### config.mk
export PLATFORM = asap7
export DESIGN_NAME = dmem_responder
export DESIGN_NICKNAME = d
export VERILOG_FILES = /design/src/rtl/dmem_responder.sv
export SDC_FILE = /design/constraint.sdc
export NUM_CORES = 2
export LEC_CHECK = 0
export BUFFER_PORTS_ARGS = -buffer_cell BUFx2_ASAP7_75t_R
export CAP_MARGIN = 15
export CORE_ASPECT_RATIO = 1.1
export CORE_MARGIN = 0.5
export CORE_UTILIZATION = 52
export CORNER = TC
export CTS_CLUSTER_SIZE = 14
export DETAILED_ROUTE_END_ITERATION = 10
export PLACE_DENSITY = 0.73
export RECOVER_POWER = 25
export SYNTH_ARGS = -nofsm -noshare
export SYNTH_HDL_FRONTEND = slang
export SYNTH_SLANG_ARGS = --single-unit
### constraint.sdc
# times in ps, capacitances in fF
create_clock -name clk -period 899 [get_ports clk]
set_input_delay 179.8 -clock clk [delete_from_list [all_inputs] [get_ports clk]]
set_output_delay 179.8 -clock clk [all_outputs]
set_load 0.5 [all_outputs]
### src/rtl/dmem_responder.sv
// Data-memory target for the core's dmem port: word RAM plus an I/O page
// holding GPIO, a free-running cycle counter and a TX FIFO.
module dmem_responder #(
    parameter int MEM_WORDS  = 64,
    parameter int FIFO_DEPTH = 4
) (
    input  logic        clk,
    input  logic        reset,
    input  logic        dmem_write,
    input  logic [31:0] addr,
    input  logic [31:0] dmem_write_data,
    output logic [31:0] dmem_read_data,
    output logic [31:0] gpio_out,
    output logic [31:0] tx_data,
    output logic        tx_valid,
    input  logic        tx_ready
);
    localparam int AW = $clog2(MEM_WORDS);
    localparam int CW = $clog2(FIFO_DEPTH);
    localparam logic [CW:0] FULL_COUNT = (CW+1)'(FIFO_DEPTH);

    localparam logic [1:0] REG_GPIO   = 2'd0;
    localparam logic [1:0] REG_CYCLE  = 2'd1;
    localparam logic [1:0] REG_TXDATA = 2'd2;
    localparam logic [1:0] REG_TXSTAT = 2'd3;

    logic [31:0]   ram [MEM_WORDS];
    logic [31:0]   fifo_mem [FIFO_DEPTH];
    logic [AW-1:0] ram_idx;
    logic          io_sel;
    logic [1:0]    io_reg;
    logic [31:0]   cycle_count;
    logic [CW-1:0] rd_ptr;
    logic [CW-1:0] wr_ptr;
    logic [CW:0]   count;
    logic          overflow;
    logic          empty;
    logic          full;
    logic          pop;
    logic          push_req;
    logic          push_ok;
    logic [7:0]    count_byte;
    logic          unused_addr_bits;

    assign ram_idx = addr[AW+1:2];
    assign io_sel  = addr[31];
    assign io_reg  = addr[3:2];
    assign unused_addr_bits = ^{addr[30:AW+2], addr[1:0]};

    always_ff @(posedge clk) begin
        if (dmem_write && !io_sel)
            ram[ram_idx] <= dmem_write_data;
    end

    always_ff @(posedge clk or posedge reset) begin
        if (reset)
            gpio_out <= '0;
        else if (dmem_write && io_sel && io_reg == REG_GPIO)
            gpio_out <= dmem_write_data;
    end

    // A software write takes priority over the free-running increment.
    always_ff @(posedge clk or posedge reset) begin
        if (reset)
            cycle_count <= '0;
        else if (dmem_write && io_sel && io_reg == REG_CYCLE)
            cycle_count <= dmem_write_data;
        else
            cycle_count <= cycle_count + 32'd1;
    end

    // TX handshake: a word transfers on a rising edge where tx_valid and
    // tx_ready are both high; tx_data holds the head word until that edge.
    assign empty    = (count == '0);
    assign full     = (count == FULL_COUNT);
    assign tx_valid = !empty;
    assign tx_data  = fifo_mem[rd_ptr];
    assign pop      = tx_valid && tx_ready;
    assign push_req = dmem_write && io_sel && io_reg == REG_TXDATA;
    assign push_ok  = push_req && (!full || pop);

    always_ff @(posedge clk) begin
        if (push_ok)
            fifo_mem[wr_ptr] <= dmem_write_data;
    end

    always_ff @(posedge clk or posedge reset) begin
        if (reset) begin
            rd_ptr   <= '0;
            wr_ptr   <= '0;
            count    <= '0;
            overflow <= 1'b0;
        end else begin
            if (pop)
                rd_ptr <= rd_ptr + 1'b1;
            if (push_ok)
                wr_ptr <= wr_ptr + 1'b1;
            if (push_ok && !pop)
                count <= count + 1'b1;
            else if (pop && !push_ok)
                count <= count - 1'b1;
            // Overflow is sticky until software clears it via TXSTAT bit 2.
            if (push_req && !push_ok)
                overflow <= 1'b1;
            else if (dmem_write && io_sel && io_reg == REG_TXSTAT && dmem_write_data[2])
                overflow <= 1'b0;
        end
    end

    assign count_byte = 8'(count);

    always_comb begin
        dmem_read_data = '0;
        if (!io_sel) begin
            dmem_read_data = ram[ram_idx];
        end else begin
            case (io_reg)
                REG_GPIO:   dmem_read_data = gpio_out;
                REG_CYCLE:  dmem_read_data = cycle_count;
                REG_TXDATA: dmem_read_data = '0;
                REG_TXSTAT: dmem_read_data = {16'b0, count_byte, 5'b0, overflow, empty, full};
                default:    dmem_read_data = '0;
            endcase
        end
    end
endmodule

Yosys cells after proc, flatten, opt, wreduce, memory -nomap -nowiden
Memory sizes are Yosys's and may differ from the RTL's.
Cells that the tools add are included.
{"block": "word_totals", "ff_bits": 72, "ram_bits": 2176, "input_bits": 68, "out_inout_bits": 97, "word_cells": 50, "memories": 2}
{"block": "classes", "addsub": 5, "n_eq_ne": 4, "n_mux": 11, "n_reduce_logical": 22}
{"name": "ram", "depth": 64, "word_bits": 32, "read_ports": 1, "rd_clocked_by_memory_dff": 0, "write_ports": 1, "line_no": "27", "text": "logic [31:0] ram [MEM_WORDS];"}
{"name": "fifo_mem", "depth": 4, "word_bits": 32, "read_ports": 1, "rd_clocked_by_memory_dff": 0, "write_ports": 1, "line_no": "28", "text": "logic [31:0] fifo_mem [FIFO_DEPTH];"}
{"op": "$pmux W32 S4", "count": 1}
{"op": "$mux W32", "count": 2}
{"op": "$add A32 B1 Y32 const B", "count": 1}
{"op": "$logic_and A1 B1 Y1", "count": 12}
{"op": "$mux W1", "count": 6}
{"op": "$mux W3", "count": 2}
{"op": "$logic_not A1 Y1", "count": 5}
{"op": "$add A2 B1 Y2 const B", "count": 2}
{"op": "$eq A2 B2 Y1 const B", "count": 2}
{"op": "$reduce_bool A2 Y1", "count": 2}
{"op": "$add A3 B1 Y3 const B", "count": 1}
{"op": "$eq A3 B3 Y1 const B", "count": 1}
{"op": "$logic_not A3 Y1", "count": 1}
{"op": "$sub A3 B1 Y3 const B", "count": 1}
{"op": "$eq A2 B1 Y1 const B", "count": 1}
{"op": "$logic_not A2 Y1", "count": 1}
{"op": "$logic_or A1 B1 Y1", "count": 1}

Longest topological paths before layout
{"block": "depth", "depth_word": 9, "ltp_mapped": 12}

Worst setup path after synthesis
Ideal clock, no wire load.
{"block": "synth_timing", "path_kind": "input -> output", "start": "input port addr[2]", "end": "output port dmem_read_data[16]", "t_arrival_ps": 477.4, "required_ps": 719.2, "slack_ps": 241.8, "stages": 11, "path_cell_list": "BUFx2 > INVx1 > NAND2x1 > BUFx2 > BUFx2 > BUFx2 > OAI22x1 > OA221x2 > OAI21x1 > AND4x1 > AOI21x1"}
{"block": "synth_via", "elab_chain_cells": 3, "elab_cells_between_ends": 7, "cone_classes": "eq/ne: 3; mux: 2; reduce/logical: 1; memory: 1"}
{"element": "start: declaration", "line_no": "10", "text": "input logic [31:0] addr,"}
{"element": "parallel branches: the longest is 2 deep, another holds $mem_v2 Z64 W32"}
{"element": "$mux W32 *", "line_no": "114", "text": "if (!io_sel) begin"}
{"element": "end: declaration", "line_no": "12", "text": "output logic [31:0] dmem_read_data,"}
Mark *: on every way between the ends.

Final worst setup path
{"block": "layout_timing", "start": "input port addr[3]", "end": "output port dmem_read_data[3]"}
Same word-level chain as after synthesis.

==> metrics.yaml <==
placed_design:
  dpl_worst_slack_ps: 84.37
  numPortBuffers: 139
  place_congestion: 0.5941
  hpwl_mm: 24.86
finish:
  final_core_util_pct: 54.44
  regArea_sq_um: 661.8
  nets: 10820
  drive_above_1_share_pct: 37.27
  fill_cells: 13290
  multi_input_area_sq_um: 734.2
  antenna_cells: 0
  area_growth_pct: 4.406
detailed_routing:
  dr_total_vias: 105600
  firstDrtPassIters: 5
  wl_m2_mm: 13.67
  viasPerCell: 9.271
  drt_iter0_drc: 2270
  ant_nets: 0
  wl_per_cell_um: 3.636
  wl_mm: 41.43
  wl_m3_mm: 20.30
  wl_m4_mm: 6.176
  drc_errors: 0
clock_tree:
  cts_made_buffers: 186
  ctsHoldBuffers: 0
  cts_tree: "done"
  cts_max_level: 4
  cts_setup_buffers: 0
  cts_root_buffer: "BUFx16f"
  clock_latency_ps: 126
  cts_resized: 0
  cts_buffer_depth: 4
  path_clk_slew_ps: 13
  cts_num_sinks: 2248
critical_path:
  slowest_delay_ps: 84
  critPathLaunch: "addr[3]"
  required_ps: 719
  worst-path-buf-inv: 4
  crit_path_end_kind: "output pin"
  reg2reg_to: "cycle_count[26]$_DFF_PP0_"
  r2r_slack_ps: 431
  startpoint_type: "input pin"
  crit_chain: "BUFx8 -> INVx4 -> BUFx24 -> OA211x2 -> OR3x1 -> OA211x2 -> OA21x2 -> OR5x1 -> OA21x2 -> BUFx2"
  cpMaxStageDelayCell: "OA211x2"
  worstReg2RegStart: "cycle_count[0]$_DFF_PP0_"
  crit_family: "compound AO/OA/AOI/OAI gates"
  cp.arrival_ps: 685
  critical_path.max_fanout: 62
  crit_type: "input pin to output pin"
  reg2regPathDepth: 7
sta:
  tns_ps: 0
  finalSetupViolCount: 0
  tightestPinTransition_ps: 394.3
  hold_violations: 0
  fin_crit_sh_pct: 96.25
  period_minus_slack_ps: 865.3
  rsz0062_at_grt: "false"
  slew_headroom_pct: -23.23
  setup_slack_ps: 33.72
  maxSlewViolCount: 333
  max_freq_ghz: 1.156
  fin_skew_ps: 9.528
global_routing:
  grt_pass1_wl_mm: 58.49
  grt_max_degree: 129
  first_global_vias: 91720
  grt_overflow_total: 0
  grt.total_usage_pct: 16.09
run_status:
  violations: "slew limit"
  status: "finished, violations left"
logic_synthesis:
  synth_top_cell_area_share_pct: 42.46
  yosysWarnings: 1
  async_flop_share_pct: 3.203
  synth_area_leader_cell: "DFFHQNx1"
  syn_area_per_cell_sq_um: 0.1339
  synth_cells: 11160
  netlist_area_sq_mm: 0.001494
  yosysSeqAreaShare_pct: 44.29
  yosys-top-cells-area: "DFFHQNx1 42%, OA21x2 14%, NAND2x1 12%"
  ys_ff_latch: 2248
  synth-main-ff-cell: "DFFHQNx1"
  yosys.cell_types.count: 44
min_path:
  hold_class: "flop to flop"
  min_to: "ram[20][27]$_DFFE_PP_"
  min_path_cells: 1
  hp-start: "ram[20][27]$_DFFE_PP_"
power:
  power_density_mw_per_mm2: 5425
  p_leak_nw: 1504
  ir_drop_uv: 2903
floorplan:
  io_pins: 165
  core_region_area_sq_mm: 0.002866
  start_util_pct: 52.15
  fp.dieH_um: 57.23
  rows: 208
  die_width_um: 52.11
  die_area_sq_mm: 0.002982
run:
  drv_cap: 0
[logic make-up after synthesis]
group                      share of synthesized area [%]
buffers and inverters                              6.582
and+or+nand+nor                                    18.64
other                                           0.002927
xor gates and xnor gates                          0.2468
adders and majority gates                        0.01366
DFF                                                44.29
AOI/OAI and AO/OA                                  30.23
[how the worst max path moves through the flow]
| stage | end | cells after the start |
|---|---|---|
| after global routing | dmem_read_data[3] | 10 |
| final | dmem_read_data[3] | 10 |
| after CTS | dmem_read_data[29] | 10 |
| after floorplan | dmem_read_data[16] | 11 |
| after global placement | dmem_read_data[29] | 10 |
| after detailed placement | dmem_read_data[29] | 10 |
[registers in the layout (all words and copies together), names as in the netlist]
register	count
fifo_mem	128
count	3
rd_ptr	2
cycle_count	32
overflow	1
ram	2048
gpio_out	32
wr_ptr	2
[synth_stat cells, drive strengths merged (72+ instances only)]
| master | n |
|---|---|
| AND2 | 439 |
| AO21 | 991 |
| INV | 340 |
| DFFHQN | 2176 |
| OA211 | 403 |
| OAI22 | 111 |
| DFFASRHQN | 72 |
| NOR2 | 281 |
| OR3 | 199 |
| AO32 | 76 |
| OA21 | 2123 |
| BUF | 1143 |
| NAND2 | 2087 |
| OA22 | 243 |
[final cells by class]
type                            instances  share of cell area (%)
Timing Repair Buffer                  479                   2.950
Clock buffer                          198                   5.190
Inverter                              340                  0.9653
Sequential cell                      2248                   42.42
Tie cell                               72                  0.2018
Clock inverter                          4                 0.04953
Tap cell                              626                   1.170
Multi-Input combinational cell       7425                   47.06
[power breakdown]
part	total, mW	switching [mW]	internal [mW]
Clock	3.15	1.10	2.04
Sequential	3.82	0.259	3.56
Combinational	1.50	0.648	0.848
[stage by stage]
stage / instance area, sq um / instances / hold slack, ps / total power [mW]
after floorplan: 1498 / 11230 / 50.37 / 5.136
after global placement: 1479 / 11190 / 51.86 / 5.357
after detailed placement: 1479 / 11190 / 53.53 / 5.377
after CTS: 1561 / 11390 / 53.78 / 8.445
after global routing: 1560 / 11390 / 55.27 / 8.628
final: 1560 / 11390 / 53.58 / 8.465
[placed cells by master (no fill, tap or decap), types with 17 or more instances in the layout]
master	netlist	routed
OAI22x1	111	111
OR2x2	54	54
NAND2x1	2087	2087
OAI21x1	71	71
NOR2x1	281	281
OA21x2	2123	2123
BUFx3	6	201
BUFx16f	0	17
BUFx24	0	173
AOI211x1	25	25
OR3x1	198	198
OR4x1	22	22
OA22x2	243	243
TIEHIx1	1	72
AO32x1	76	76
AOI21x1	50	50
AND2x2	439	439
DFFHQNx1	2176	2176
INVx1	340	335
AO221x1	58	58
BUFx6f	1	75
AND3x1	48	48
OA211x2	403	403
BUFx2	1136	194
AO21x1	990	990
DFFASRHQNx1	72	72
AO22x1	18	18
[routing by layer]
metal	vias to the layer above	part of all wire (%)	track usage (%)
M1	36930	-	-
M2	59460	33	36.45
M3	8435	49	33.66
M4	774	15	4.946
M5	12	3.0	3.220
M6	2	0.068	0.06450
M7	-	0.024	0.03496
(Power assumes the default switching activity.)
